`config.mk`:
```
export PLATFORM = asap7
export DESIGN_NAME = instruction_fetch_unit
export DESIGN_NICKNAME = d
export VERILOG_FILES = /design/src/rtl/instruction_fetch_unit_pkg.sv /design/src/rtl/instruction_fetch_unit_fetch_queue.sv /design/src/rtl/instruction_fetch_unit.sv
export SDC_FILE = /design/constraint.sdc
export NUM_CORES = 1
export LEC_CHECK = 0
export ABC_AREA = 1
export BUFFER_PORTS_ARGS = -buffer_cell BUFx2_ASAP7_75t_R
export CORE_MARGIN = 1.2
export CORE_UTILIZATION = 45
export CORNER = TC
export CTS_CLUSTER_DIAMETER = 20
export CTS_CLUSTER_SIZE = 24
export DETAILED_ROUTE_END_ITERATION = 7
export PLACE_DENSITY = 0.77
export SLEW_MARGIN = 5
export SYNTH_ARGS = -nofsm -noshare
export SYNTH_HDL_FRONTEND = slang
export SYNTH_SLANG_ARGS = --single-unit
```
`constraint.sdc`:
```
# times in ps, capacitances in fF
create_clock -name Clock -period 795 [get_ports Clock]
set_clock_uncertainty 20 [all_clocks]
set_input_delay 39.75 -clock Clock [delete_from_list [all_inputs] [get_ports Clock]]
set_output_delay 39.75 -clock Clock [all_outputs]
set_load 0.5 [all_outputs]
```
`src/rtl/instruction_fetch_unit_pkg.sv`:
```
// Shared CPU definitions for the fetch side: datapath widths, ISA opcodes,
// the PC increment and the fetch state encoding.
package instruction_fetch_unit_pkg;

    localparam int INSTR_W = 16;
    localparam int ADDR_W  = 16;
    localparam int ENTRY_W = ADDR_W + INSTR_W;

    localparam logic [ADDR_W-1:0] PC_STEP       = 16'd2;
    localparam logic [ADDR_W-1:0] PC_ALIGN_MASK = 16'hFFFE;

    // ISA major opcodes (Instruction[15:12])
    localparam logic [3:0] OP_ADD  = 4'h0;
    localparam logic [3:0] OP_SUB  = 4'h1;
    localparam logic [3:0] OP_AND  = 4'h2;
    localparam logic [3:0] OP_OR   = 4'h3;
    localparam logic [3:0] OP_LOAD = 4'h8;
    localparam logic [3:0] OP_STOR = 4'h9;
    localparam logic [3:0] OP_BEQ  = 4'hC;
    localparam logic [3:0] OP_JMP  = 4'hD;
    localparam logic [3:0] OP_HALT = 4'hF;

    typedef enum logic {
        FETCH  = 1'b0,
        HALTED = 1'b1
    } fetch_state_e;

    function automatic logic [3:0] opcode_of(input logic [INSTR_W-1:0] instr);
        return instr[INSTR_W-1:INSTR_W-4];
    endfunction

endpackage

```
`src/rtl/instruction_fetch_unit_fetch_queue.sv`:
```
// DEPTH-entry FIFO of {pc, instr} words; head is read combinationally and
// reads as zero while empty. Flush discards everything and wins over push/pop.
module fetch_queue
    import instruction_fetch_unit_pkg::*;
#(
    parameter int DEPTH = 2
) (
    input  logic               clk,
    input  logic               rst_n,
    input  logic               push,
    input  logic [ENTRY_W-1:0] push_data,
    input  logic               pop,
    input  logic               flush,
    output logic [ENTRY_W-1:0] head_data,
    output logic               full,
    output logic               empty
);

    localparam int PTR_W = (DEPTH > 1) ? $clog2(DEPTH) : 1;
    localparam int CNT_W = $clog2(DEPTH) + 1;

    logic [ENTRY_W-1:0] storage_reg [DEPTH];
    logic [PTR_W-1:0]   head_reg, head_next;
    logic [PTR_W-1:0]   tail_reg, tail_next;
    logic [CNT_W-1:0]   count_reg, count_next;
    logic               do_push;
    logic               do_pop;

    assign full    = (count_reg == CNT_W'(DEPTH));
    assign empty   = (count_reg == '0);
    assign do_push = push && !full && !flush;
    assign do_pop  = pop && !empty && !flush;

    always_comb begin
        head_next  = head_reg;
        tail_next  = tail_reg;
        count_next = count_reg;
        if (flush) begin
            head_next  = '0;
            tail_next  = '0;
            count_next = '0;
        end else begin
            // DEPTH is a power of two, so pointer overflow is the wrap
            if (do_push) tail_next = tail_reg + PTR_W'(1);
            if (do_pop)  head_next = head_reg + PTR_W'(1);
            case ({do_push, do_pop})
                2'b10:   count_next = count_reg + CNT_W'(1);
                2'b01:   count_next = count_reg - CNT_W'(1);
                default: count_next = count_reg;
            endcase
        end
    end

    always_ff @(posedge clk or negedge rst_n) begin
        if (!rst_n) begin
            head_reg  <= '0;
            tail_reg  <= '0;
            count_reg <= '0;
        end else begin
            head_reg  <= head_next;
            tail_reg  <= tail_next;
            count_reg <= count_next;
        end
    end

    // Entry contents need no reset: occupancy alone decides what is visible
    for (genvar gi = 0; gi < DEPTH; gi++) begin : g_entry
        always_ff @(posedge clk) begin
            if (do_push && (tail_reg == PTR_W'(gi))) begin
                storage_reg[gi] <= push_data;
            end
        end
    end

    assign head_data = empty ? '0 : storage_reg[head_reg];

endmodule

```
`src/rtl/instruction_fetch_unit.sv`:
```
// Fetch initiator: drives PC into the combinational instruction memory, queues
// {pc, instr} for decode, handles branch redirect/flush and stops on HALT.
module instruction_fetch_unit
    import instruction_fetch_unit_pkg::*;
#(
    parameter int                DEPTH       = 2,
    parameter logic [ADDR_W-1:0] RESET_PC    = 16'h0000,
    parameter logic [3:0]        HALT_OPCODE = OP_HALT
) (
    input  logic               Clock,
    input  logic               Reset,
    output logic [ADDR_W-1:0]  PC,
    input  logic [INSTR_W-1:0] Instruction,
    input  logic               BranchTaken,
    input  logic [ADDR_W-1:0]  BranchTarget,
    output logic               FetchValid,
    input  logic               FetchReady,
    output logic [INSTR_W-1:0] IR,
    output logic [ADDR_W-1:0]  IRPC,
    output logic               Halted
);

    fetch_state_e      state_reg, state_next;
    logic [ADDR_W-1:0] pc_reg, pc_next;
    logic              q_push;
    logic              q_pop;
    logic              q_flush;
    logic              q_full;
    logic              q_empty;
    logic [ENTRY_W-1:0] q_head;

    always_ff @(posedge Clock or negedge Reset) begin
        if (!Reset) begin
            state_reg <= FETCH;
            pc_reg    <= RESET_PC;
        end else begin
            state_reg <= state_next;
            pc_reg    <= pc_next;
        end
    end

    // Push depends only on registered fullness, so FetchReady never reaches PC
    always_comb begin
        state_next = state_reg;
        pc_next    = pc_reg;
        q_push     = 1'b0;
        q_pop      = 1'b0;
        q_flush    = 1'b0;
        if (BranchTaken) begin
            q_flush    = 1'b1;
            pc_next    = BranchTarget & PC_ALIGN_MASK;
            state_next = FETCH;
        end else begin
            q_pop = !q_empty && FetchReady;
            if ((state_reg == FETCH) && !q_full) begin
                q_push  = 1'b1;
                pc_next = pc_reg + PC_STEP;
                if (opcode_of(Instruction) == HALT_OPCODE) begin
                    state_next = HALTED;
                end
            end
        end
    end

    fetch_queue #(
        .DEPTH (DEPTH)
    ) u_fetch_queue (
        .clk       (Clock),
        .rst_n     (Reset),
        .push      (q_push),
        .push_data ({pc_reg, Instruction}),
        .pop       (q_pop),
        .flush     (q_flush),
        .head_data (q_head),
        .full      (q_full),
        .empty     (q_empty)
    );

    assign PC         = pc_reg;
    assign FetchValid = !q_empty;
    assign IRPC       = q_head[ENTRY_W-1:INSTR_W];
    assign IR         = q_head[INSTR_W-1:0];
    assign Halted     = (state_reg == HALTED);

endmodule

```
==> impl.org, run 1 <==
** Run status
- Outcome :: finished clean

** Global routing
- First-pass GRT wire length :: 1950 um
- Grt peak-use layer :: M2
- Grt total ovfl :: 0
- GRT Overall Usage :: 7.54%
- M3 global-route usage :: 15.1%
- The number of global-route vias before repair was 4323.
- Entering global routing, the biggest net connects 63 pins.
- Global routing consumed, on the M2 layer, 16.3% of the routing resources.
- M4 routing resource usage after global routing :: 2.13%

** Power and ir drop
- Internal :: 0.000418 W
- Share of power burned in registers :: 38.7%
- Dividing total power by cell area gives a power density of 8430 mW/mm2.
- Peak supply drop :: 0.00275 V
- The share of total power dissipated in the clock network is 13.2%.
- Summed over all cells, the static leakage comes to 58.1 nW.
- Net Sw Frac :: 33.7%
- Switching power of the nets :: 0.000212 W
- Per report_power, the combinational group accounts for 48.1% of the total.

** Clock network
- At the later pin of the worst-skew pair, clock insertion delay measures 65 ps.
- Clock slew at the register clock pins of the worst setup and hold paths :: 26 ps
- The number of clock buffers added by TritonCTS is 9.
- Max Buffers Root-to-Sink :: 2
- The number of hold buffers added after CTS was 46.
- Quantity of gates resized following cts :: 0
- TritonCTS clock tree :: built
- CTS HTree Levels :: 3
- Clock tree synthesis selected as its root buffer the cell BUFx4_ASAP7_75t_R.
- After clock tree synthesis, the setup repair step added 0 buffers.
- Clk sinks :: 82

** Logic synthesis
- For this run, the register share of the synthesized area comes to 40.7%.
- Seq cells post-synth :: 82
- The number of different library cells used by synthesis comes to 27.
- By instance count, the leading cell after synthesis is INVx1_ASAP7_75t_R.
- Summed over all instances, the cell type with the most area after synthesis is DFFHQNx1_ASAP7_75t_R.
- In the synthesized netlist, the number of instances is 518.
- Top flip-flop cell by instance count after synthesis :: DFFHQNx1_ASAP7_75t_R
- Async S/R FF share, synth :: 24.4%
- Of the post-synthesis cell area, the dominant cell type holds 28.7%.
- For this run, the number of Yosys warnings is 1.
- After synthesis, the mean cell area works out to 0.122 um2.
- Top cell types by occurrence after synthesis :: INVx1_ASAP7_75t_R, NOR2x1_ASAP7_75t_R, OA21x2_ASAP7_75t_R
- Yosys attributes the largest share of cell area to DFFHQNx1_ASAP7_75t_R, DFFASRHQNx1_ASAP7_75t_R, NOR2x1_ASAP7_75t_R.
- Netlist area before placement :: 63.1 um2

** Timing
- The tightest hold path in the finished design has a slack of 5.23 ps.
- Unrepaired setup endpoints after global routing :: false
- Static timing analysis puts the maximum clock frequency at 1760 MHz.
- Number of endpoints failing setup at the final stage :: 0
- The count of final max-slew check failures came to 0.
- After routing, the total negative slack on setup checks comes to 0 ps.
- Final hold viol count :: 0
- Of the available clock period, the critical path in the final layout requires 71.4%.
- For the pin with the worst max-slew slack, the measured transition is 274 ps.
- Measured against its own limit, the worst slew margin works out to 14.5%.
- The worst path needs 568 ps of the cycle, external delays included.

** Critical path
- Number of buffer and inverter instances along the worst setup path :: 2
- Cells along the critical path :: INVx1 > AO21x1 > AOI21x1 > BUFx2
- Worst Path Required :: 735 ps
- Crit Reg-Reg Startpoint :: u_fetch_queue.head_reg
- Critical path startpoint category :: flip-flop
- Measured in cells, the most critical reg-to-reg path has a length of 3.
- Data arrives at the worst endpoint at 508 ps.
- R2r endpoint :: u_fetch_queue.head_reg
- Type of the worst setup path :: reg -> out
- Cell with the largest stage delay on the worst path :: INVx1_ASAP7_75t_R
- Sort of element at the end of the critical path :: output port
- In this design, the stage delay of the slowest critical-path cell is 173 ps.
- Peak fanout along the critical path :: 33
- The worst register-to-register path has a setup slack of 339 ps.
- Worst path top cell family by delay :: buffers and inverters

** Placement
- Cell area after placement :: 69.5 um2
- Input and output buffers added on the ports amount to 82.
- Post-DP HPWL :: 827 um
- Routability-driven placement finished with a final weighted congestion of 0.512.

** Drt
- ANT nets after route :: 0
- Total iterations of the first detailed-routing run :: 3
- The final layout contains routed wiring with a total length of 1200 um.
- DRC marker count from the first detailed-route iteration :: 103
- Dividing the detail-routed via count by the number of cells gives 6.09.
- Drc violations :: 0
- Number of vias in the routed layout :: 4467
- Per-cell routed wire length :: 1.64 um

** Finish
- The area growth from synthesis to layout is 18.5%.
- Summed area of non-filler cells in the final layout :: 74.8 um2
- The sequential cells in the finished layout cover a total of 25.7 um2.
- Counting the fill cells in the layout gives 747.
- 0 antenna diodes ended up in the layout.
- Post-layout net count :: 679
- Max reg flops :: 62
- Summing all multi-input logic gate instances after layout gives 29.8 um2.
- The post-route netlist has 40.9% of its cells at a drive strength greater than 1.

** Floorplanning
- The die is 14.2 um tall.
- The die covers 203 um2.
- Std-Cell Core Area :: 137 um2
- The die is 14.2 um wide.
- Once the floorplan was initialized, standard cells occupied 46.2% of the core.
- Pin placement for this block handled 86 I/O pins.
- Number of placement rows :: 43

** Min path
- Path class of the lowest-slack min-delay path :: in -> reg
- Cell count of the worst hold path :: 5
- The worst hold path terminates at PC[6].
- The worst hold path begins at BranchTarget[6].

** Job
- Number of maximum-capacitance violations :: 0
-- metal layers --
layer  share of wire, %  wire length, um
M2                   38              459
M3                   48              581
M4                  8.1               97
M5                  5.2               63
M6                    0                0
M7                    0                0
-- per-stage QoR --
stage	cells	utilization (%)	setup slack [ps]	power, W
floorplan	538	-	517	0.000497
global placement	672	50.9	301	0.000546
detailed placement	672	50.9	302	0.000550
CTS	734	54.7	230	0.000633
global route	734	54.7	206	0.000657
finish	734	54.7	227	0.000630
-- cell type report --
cell class,instances,area share (%)
timing repair buffer,130,12.7
tap,86,3.35
clock inverter,3,0.293
sequential,82,34.3
tie,22,1.29
clock buffer,13,2.24
multi-input combinational,297,39.8
inverter,101,5.97
-- how the worst max path moves through the flow --
stage | from | endpoint | slack [ps] | cells after the start
after floorplan | u_fetch_queue.count_reg[1] | u_fetch_queue.storage_reg[0][20] | 517 | 6
after global placement | u_fetch_queue.head_reg | IRPC[13] | 301 | 4
after detailed placement | u_fetch_queue.head_reg | IRPC[13] | 302 | 4
after CTS | u_fetch_queue.head_reg | IRPC[13] | 230 | 4
after global routing | u_fetch_queue.head_reg | IRPC[13] | 206 | 4
final | u_fetch_queue.head_reg | IRPC[13] | 227 | 4
-- tightest hold or removal path: stages --
cell and delay, ps:
BUFx2_ASAP7_75t_R 15, BUFx2_ASAP7_75t_R 17, BUFx2_ASAP7_75t_R 18, AOI22x1_ASAP7_75t_R 10, OAI21x1_ASAP7_75t_R 8
-- logic make-up after synthesis --
family	after synthesis	synth area share, %
AOI/OAI and AO/OA	162	26.4
buffers and inverters	137	12.0
and+or+nand+nor	122	17.4
DFF	82	40.7
xor gates and xnor gates	13	3.30
other	2	0.139
-- power groups by stage --
stage          clock [W]  combinational [W]  sequential [W]
2_1_floorplan          0           0.000261        0.000235
3_3_place_gp           0           0.000297        0.000249
3_5_place_dp           0           0.000300        0.000250
4_1_cts        0.0000839           0.000305        0.000244
5_1_grt        0.0000883           0.000321        0.000247
6_report       0.0000831           0.000303        0.000244
-- cell usage in the layout (no fill, tap or decap), types with 2 or more instances in the layout --
master,count
INVx1_ASAP7_75t_R,98
XOR2x2_ASAP7_75t_R,12
NAND2x1_ASAP7_75t_R,23
AOI22x1_ASAP7_75t_R,12
BUFx10_ASAP7_75t_R,2
INVx3_ASAP7_75t_R,3
DFFHQNx1_ASAP7_75t_R,62
BUFx4_ASAP7_75t_R,9
BUFx3_ASAP7_75t_R,2
AND2x2_ASAP7_75t_R,8
TIEHIx1_ASAP7_75t_R,20
TIELOx1_ASAP7_75t_R,2
BUFx8_ASAP7_75t_R,2
OA21x2_ASAP7_75t_R,65
NAND2x2_ASAP7_75t_R,2
NOR2x1_ASAP7_75t_R,81
DFFASRHQNx1_ASAP7_75t_R,20
AO21x1_ASAP7_75t_R,42
BUFx2_ASAP7_75t_R,128
INVx2_ASAP7_75t_R,3
AO21x2_ASAP7_75t_R,27
AND3x1_ASAP7_75t_R,3
OAI21x1_ASAP7_75t_R,15
Power figures use the tool's default switching activity.
==> run 2, diff against run 1 <==
Clock period 795 ps to 570 ps, I/O delays scaled along.
==> run 2 against run 1 <==
Compared with the run above: setup slack worse by 82 ps; worst hold slack got worse by 1.7 ps; die area is the same; final cell count grew 3.1%; global-route usage is 0.34 points higher; sequential power grew 37%; first-iteration DRC count fell by 17%; core utilization grew 1.4 points; total power rose by 41%; largest cell class unchanged.
==> impl.org, run 2 (synthesis gave the netlist of run 1 again) <==
** Timing
- Unrepaired setup endpoints after global routing :: false
- The number of failing hold endpoints at the final stage is 0.
- Slew Limit Headroom :: 19.8%
- Subtracting the final worst setup slack from the clock period gives 425 ps.
- After routing, the total negative slack on setup checks comes to 0 ps.
- Setup violations remaining at the end of the flow were counted as 0.
- At the pin with the least slew margin, the transition time is 257 ps.
- Fin. max-slew vios :: 0
- Final cycle utilization of the critical path :: 74.5%
- For this run, the top clock speed supported by timing is 2350 MHz.
- Hold Slack :: 3.48 ps

** Finish
- Growth of design area from synthesis to finish :: 21.4%
- Leaving out fill and tap cells, the most frequent cell in the layout is BUFx2_ASAP7_75t_R.
- Post-layout net count :: 702
- The finished cells cover 76.6 um2.
- The top cell types in the final layout, fill and taps aside, are BUFx2_ASAP7_75t_R, INVx1_ASAP7_75t_R, NOR2x1_ASAP7_75t_R.
- Cells with a size suffix above 1 make up 42.9% of the layout.
- The number of antenna diodes in the final layout is 0.
- Measured on the finished design, the core utilization comes to 56.1%.
- Max reg flops :: 62
- Final instance count without filler cells :: 757

** Clock network
- Max Buffers Root-to-Sink :: 2
- Post-CTS repair changed the size of 0 cells.
- Cell chosen for the clock root :: BUFx4_ASAP7_75t_R
- TritonCTS clock tree :: built
- Hold bufs inserted after CTS :: 66
- Insertion delay of the later-clocked pin in the worst-skew pair :: 64 ps
- The H-tree was split into 3 levels.
- Clock-pin slew was measured on the worst setup and hold paths at 24 ps.
- Post-CTS Repair Setup Buffers :: 0
- Clk sinks :: 82
- TritonCTS Buffers :: 9

** Critical path
- In this design, the stage delay of the slowest critical-path cell is 106 ps.
- By instance count, the cell type seen most on the critical path is OA21x2_ASAP7_75t_R.
- For the worst setup path, the data arrival time is 376 ps.
- Cell with the largest stage delay on the worst path :: INVx1_ASAP7_75t_R
- STA classifies the critical path startpoint as a flip-flop.
- Type of the worst setup path :: reg -> out
- Peak fanout along the critical path :: 32
- Cells along the critical path :: AND2x2 > INVx1 > OA21x2 > OA21x2 > BUFx2
- STA puts the critical path data required time at 522 ps.
- Sort of element at the end of the critical path :: output port

** Floorplanning
- The floorplan step set the die width to 14.2 um.
- From bottom edge to top edge, the die measures 14.2 um.
- For this configuration, the core starts out at a cell density of 46.2%.
- Number of placement rows :: 43
- Std-Cell Core Area :: 137 um2
- 86 I/O pins were placed.
- The die covers 203 um2.

** Drt
- ANT nets after route :: 0
- Via density per instance :: 6.09
- Number of vias in the routed layout :: 4613
- In the routed design, unresolved DRC markers number 0.
- The final layout contains routed wiring with a total length of 1260 um.
- Total iterations of the first detailed-routing run :: 4
- Per-cell routed wire length :: 1.66 um
- The detailed router finished its first iteration with 86 violations.

** Power and ir drop
- The share of total power dissipated in sequential elements is 37.6%.
- Share of total power in the clock network :: 13.5%
- Switching power of the nets :: 0.000296 W
- Summed over all cells, the static leakage comes to 60.2 nW.
- The share of total power dissipated in combinational logic is 48.9%.
- Power Density :: 11600 mW/mm2
- Cell internal power was estimated by the tool at 0.000595 W.
- VDD sags by at most 0.00409 V.
- Of the total power, the share spent switching nets is 33.3%.

** Placement
- Once placement completed, the tool counted placed cells totaling 673.
- Routability cong. :: 0.515
- Port bufs :: 82
- Cell area after placement :: 69.7 um2
- After legalization and detailed placement, the total HPWL measured 832 um.

** Min path
- Path class of the lowest-slack min-delay path :: in -> reg

** Global routing
- Grt total ovfl :: 0
- First-pass GRT wire length :: 2040 um
- Pin count of the biggest net entering global routing :: 63
- Number of global-route vias before repair :: 4473
- Global routing used 7.88% of the available tracks across all layers.

** Job
- Max-cap violations in this run came to 0.

** Run status
- The flow ran to the end, and the final reports show no timing, DRC or antenna violations.
==> run 2: changes by cell type in the layout (fill, tap and decap cells not counted), sizes merged <==
| cell | delta |
|---|---|
| BUF | +26 |
| INV | -3 |
==> run 2: final timing paths <==
check                                                start                                to  slack [ps]  depth (start not counted)
max                             u_fetch_queue.count_reg[0]                             IR[0]         145                          5
min                                         Instruction[9]   u_fetch_queue.storage_reg[1][9]           3                          5
max reg2reg                     u_fetch_queue.count_reg[1]  u_fetch_queue.storage_reg[0][19]         175                          7
min reg2reg                u_fetch_queue.storage_reg[0][6]   u_fetch_queue.storage_reg[0][6]          45                          2
max in group asynchronous                            Reset        u_fetch_queue.count_reg[1]         487                          5
min in group asynchronous                            Reset                            PC[11]          15                          5
==> run 2: stage by stage <==
step / worst slack (ps) / total power, W
after floorplan: 292 / 0.000692
after detailed placement: 186 / 0.000770
after CTS: 143 / 0.000896
after global placement: 192 / 0.000763
after global routing: 126 / 0.000927
final: 145 / 0.000891
==> run 2: worst max-delay path, delay by kind of cell (launching register included) <==
family / cells / cell delay (ps)
AOI/OAI and AO/OA: 2 / 70
buffers and inverters: 2 / 125
DFF: 1 / 80
and+or+nand+nor: 1 / 33
==> run 2: per-layer routing <==
metal	vias up	global-route usage (%)	routed length, um
M1	1874	-	-
M2	2464	16.6	482
M3	212	16.1	619
M4	63	2.42	95
M5	0	3.39	63
M6	0	0	0
M7	-	0	0
==> run 2: area by class of cell <==
cell class	count	area, um2
well taps	86	2.51
multi-input cells	297	29.8
repair buffers	153	11.3
flip-flops and latches	82	25.7
clock buffers	16	2.00
fillers	695	60.1
tie cells	22	0.962
inverters	101	4.46
==> run 2: power groups by stage <==
| stage | registers [W] | clock network [W] | logic [W] |
|---|---|---|---|
| after detailed placement | 0.000343 | 0 | 0.000427 |
| after floorplan | 0.000328 | 0 | 0.000364 |
| after CTS | 0.000335 | 0.000122 | 0.000438 |
| final | 0.000335 | 0.000120 | 0.000436 |
| after global placement | 0.000342 | 0 | 0.000422 |
| after global routing | 0.000339 | 0.000127 | 0.000462 |
==> run 3, diff against run 2 <==
Settings changed: ABC_AREA 1 to 0, PLACE_DENSITY 0.77 to 0.79.
Clock period 570 ps to 370 ps, I/O delays scaled along.
==> run 3 against run 2 <==
Compared with the run above: sequential cell count did not move; routed wire length rose by 8.8%; register-to-register slack got worse by 130 ps; setup slack got worse by 110 ps; non-clock buffer count rose by 36; clock power rose by 28%; largest cell class unchanged; largest power group is now sequential cells.
==> impl.org, run 3 <==
** Finish
- Summed area of non-filler cells in the final layout :: 76.7 um2
- The repair_antennas step left the layout with diodes totalling 0.
- Fraction of layout cells with a size suffix above 1 :: 45.1%
- Count of fill cells added during filler insertion :: 677
- Leaving out fill and tap cells, the most frequent cells in the layout are BUFx2_ASAP7_75t_R, INVx1_ASAP7_75t_R, DFFHQNx1_ASAP7_75t_R.
- Commonest non-fill, non-tap cell in the layout :: BUFx2_ASAP7_75t_R
- The register with the most flip-flops in the layout has 62 of them.
- Growth of design area from synthesis to finish :: 24.9%
- Post-layout net count :: 691
- Final instance count without filler cells :: 743

** Logic synthesis
- Async S/R FF share, synth :: 24.4%
- The most common cell in the synthesized netlist is INVx1_ASAP7_75t_R.
- Number of unique standard cell types used by synthesis :: 35
- In the synthesized netlist, the number of instances is 482.
- In this run the mean area of a mapped cell was 0.127 um2.
- Proportion of synthesized chip area in sequential cells :: 41.8%
- Seq cells post-synth :: 82
- Top flip-flop cell by instance count after synthesis :: DFFHQNx1_ASAP7_75t_R
- After synthesis the cells add up to 61.4 um2.
- Share of the synthesized area in the top cell type :: 29.4%
- Library cell with the largest summed area after synthesis :: DFFHQNx1_ASAP7_75t_R
- Top cell types by occurrence after synthesis :: INVx1_ASAP7_75t_R, DFFHQNx1_ASAP7_75t_R, BUFx2_ASAP7_75t_R, NAND2x1_ASAP7_75t_R, OA211x2_ASAP7_75t_R
- By area the synthesized netlist is led by DFFHQNx1_ASAP7_75t_R, DFFASRHQNx1_ASAP7_75t_R, OA211x2_ASAP7_75t_R.
- For this run, the number of Yosys warnings is 1.

** Critical path
- Worst-case register-to-register setup slack :: 41 ps
- Peak fanout along the critical path :: 35
- The worst setup path is captured at an output port.
- The worst setup path is launched from a flip-flop.
- Among cell families on the critical path, the largest total delay comes from flip-flops.
- Type of the worst setup path :: reg -> out
- Worst Path Required :: 332 ps
- In this design, the stage delay of the slowest critical-path cell is 90 ps.
- The number of buffers and inverters on the critical path is 2.
- On the critical path, the stage with the largest delay is an instance of DFFASRHQNx1_ASAP7_75t_R.
- Cells along the critical path :: NAND2x1 > BUFx3 > OA211x2 > BUFx2
- Data arrives at the worst endpoint at 292 ps.

** Placement
- Detailed placement finished with a half-perimeter wire length of 908 um.
- The number of placed instances, taps included, is 638.
- Routability-driven placement finished with a final weighted congestion of 0.528.
- Port buffering added 82 buffers.
- Cell area after placement :: 68.6 um2

** Clock network
- Clock tree synthesis found a total of 82 sinks.
- TritonCTS clock tree :: built
- The H-tree was split into 3 levels.
- After clock tree synthesis, the clock-pin slew on the worst setup and hold paths is 24 ps.
- The tree is rooted in a BUFx4_ASAP7_75t_R.
- TritonCTS created 9 clock buffers.
- Insertion delay of the later-clocked pin in the worst-skew pair :: 64 ps
- The number of gates resized after CTS was 0.
- Post-CTS Repair Setup Buffers :: 0
- Hold repair after CTS inserted 84 buffers.
- The clock passes through at most 2 buffers.

** Drt
- In the detailed route, the total length drawn on M3 is 677 um.
- The final layout contains routed wiring with a total length of 1370 um.
- The first detailed-routing pass ran for 4 iterations.
- Drc violations :: 0
- Via density per instance :: 6.78
- For this block, the via count after detailed routing is 5035.
- Once detail routing completed, the nets flagged for antenna violations numbered 0.
- Total routed wire length on the M2 layer :: 505 um
- DRC marker count from the first detailed-route iteration :: 102
- Per-cell routed wire length :: 1.85 um
- Wire segments on M4 add up to 131 um in the final route.

** Global routing
- The number of global-route vias before repair is 4711.
- Grt total ovfl :: 0
- Pin count of the biggest net entering global routing :: 36
- Global routing used 8.61% of the available tracks across all layers.
- The first global-routing pass estimated 2220 um of wire.

** Timing
- In the finished design, the share of the clock period the worst path needs comes to 89.2%.
- For this run, the top clock speed supported by timing is 3030 MHz.
- The worst path needs 330 ps of the cycle, external delays included.
- The number of failing hold endpoints at the final stage was 0.
- The worst pin sits at a relative slew slack of 56.7%.
- Number of endpoints failing setup at the final stage :: 0
- Hold Slack :: 1.98 ps
- Setup repair after global routing left no endpoint under its margin.
- Fin. max-slew vios :: 0
- Slew @ Worst Pin :: 139 ps
- Post-Route Setup TNS :: 0 ps

** Floorplanning
- From bottom edge to top edge, the die measures 14.1 um.
- The die is 14.1 um wide.
- Initial standard-cell utilization of the core :: 46.7%
- Std-Cell Core Area :: 132 um2
- The floorplan has 42 rows.
- Top-Level Pins :: 86
- Full die area :: 198 um2

** Power and ir drop
- VDD sags by at most 0.00357 V.
- LEAKAGE :: 58.5 nW
- Dividing total power by cell area gives a power density of 10800 mW/mm2.

** Job
- Number of maximum-capacitance violations :: 0

** Run status
- The run finished with clean final reports.

** Min path
- Path class of the lowest-slack min-delay path :: in -> reg
==> run 3: cell types whose count changed after synthesis, moves of 14 or more <==
cell	before	now
NOR2x1_ASAP7_75t_R	81	5
OA211x2_ASAP7_75t_R	0	39
AND3x1_ASAP7_75t_R	3	36
OA21x2_ASAP7_75t_R	65	35
INVx1_ASAP7_75t_R	98	69
AOI21x1_ASAP7_75t_R	1	29
AO21x2_ASAP7_75t_R	27	0
OR3x1_ASAP7_75t_R	1	25
NAND2x1_ASAP7_75t_R	23	40
AO21x1_ASAP7_75t_R	42	26
BUFx2_ASAP7_75t_R	26	40
==> run 3: power breakdown <==
group | leakage (nW) | switching (W) | total [W] | internal (W)
registers | 17.6 | 0.0000450 | 0.000399 | 0.000354
clock network | 1.81 | 0.0000865 | 0.000154 | 0.0000675
logic | 39.1 | 0.000124 | 0.000277 | 0.000153
total | 58.5 | 0.000256 | 0.000830 | 0.000574
==> run 3: cell families after synthesis <==
group,after synthesis,share of synthesized area (%)
and+or+nand+nor,135,20.1
other,2,0.142
xor gates and xnor gates,5,1.31
buffers and inverters,116,10.8
DFF,82,41.8
AOI/OAI and AO/OA,142,25.8
==> run 3: worst paths after layout <==
path / startpoint / end / cells after the start
max in group asynchronous: Reset / u_fetch_queue.head_reg / 5
max reg2reg: PC[1] / PC[10] / 5
max: u_fetch_queue.count_reg[0] / IRPC[13] / 4
min: Instruction[6] / u_fetch_queue.storage_reg[0][6] / 5
min reg2reg: u_fetch_queue.storage_reg[0][29] / u_fetch_queue.storage_reg[0][29] / 1
min in group asynchronous: Reset / PC[9] / 5
==> run 3: stage by stage <==
stage	power [W]	setup slack (ps)	util, %
global route	0.000859	30.6	58.3
detailed placement	0.000668	63.6	52.1
global placement	0.000663	66.3	52.1
finish	0.000830	40.0	58.3
floorplan	0.000613	69.2	-
CTS	0.000830	41.7	58.0
==> run 3: layer usage <==
layer	share of wire (%)	up-vias	GRT usage, %
M4	9.6	59	2.34
M7	0	-	0
M6	0	0	0
M3	49	306	17.7
M1	-	1955	-
M2	37	2715	19.0
M5	4.1	0	2.91
==> run 3: area by class of cell <==
| type | count | area, um2 | area share, % |
|---|---|---|---|
| flip-flops and latches | 82 | 25.7 | 33.4 |
| clock buffers | 13 | 1.39 | 1.81 |
| multi-input cells | 282 | 29.0 | 37.8 |
| well taps | 84 | 2.45 | 3.19 |
| repair buffers | 189 | 14.1 | 18.4 |
| clock inverters | 2 | 0.146 | 0.190 |
| tie cells | 22 | 0.962 | 1.25 |
| inverters | 69 | 3.02 | 3.93 |
==> run 3: worst min-delay path: stages <==
cell and delay, ps:
BUFx2_ASAP7_75t_R 15, BUFx2_ASAP7_75t_R 17, BUFx2_ASAP7_75t_R 18, AND3x1_ASAP7_75t_R 15, AO21x1_ASAP7_75t_R 17
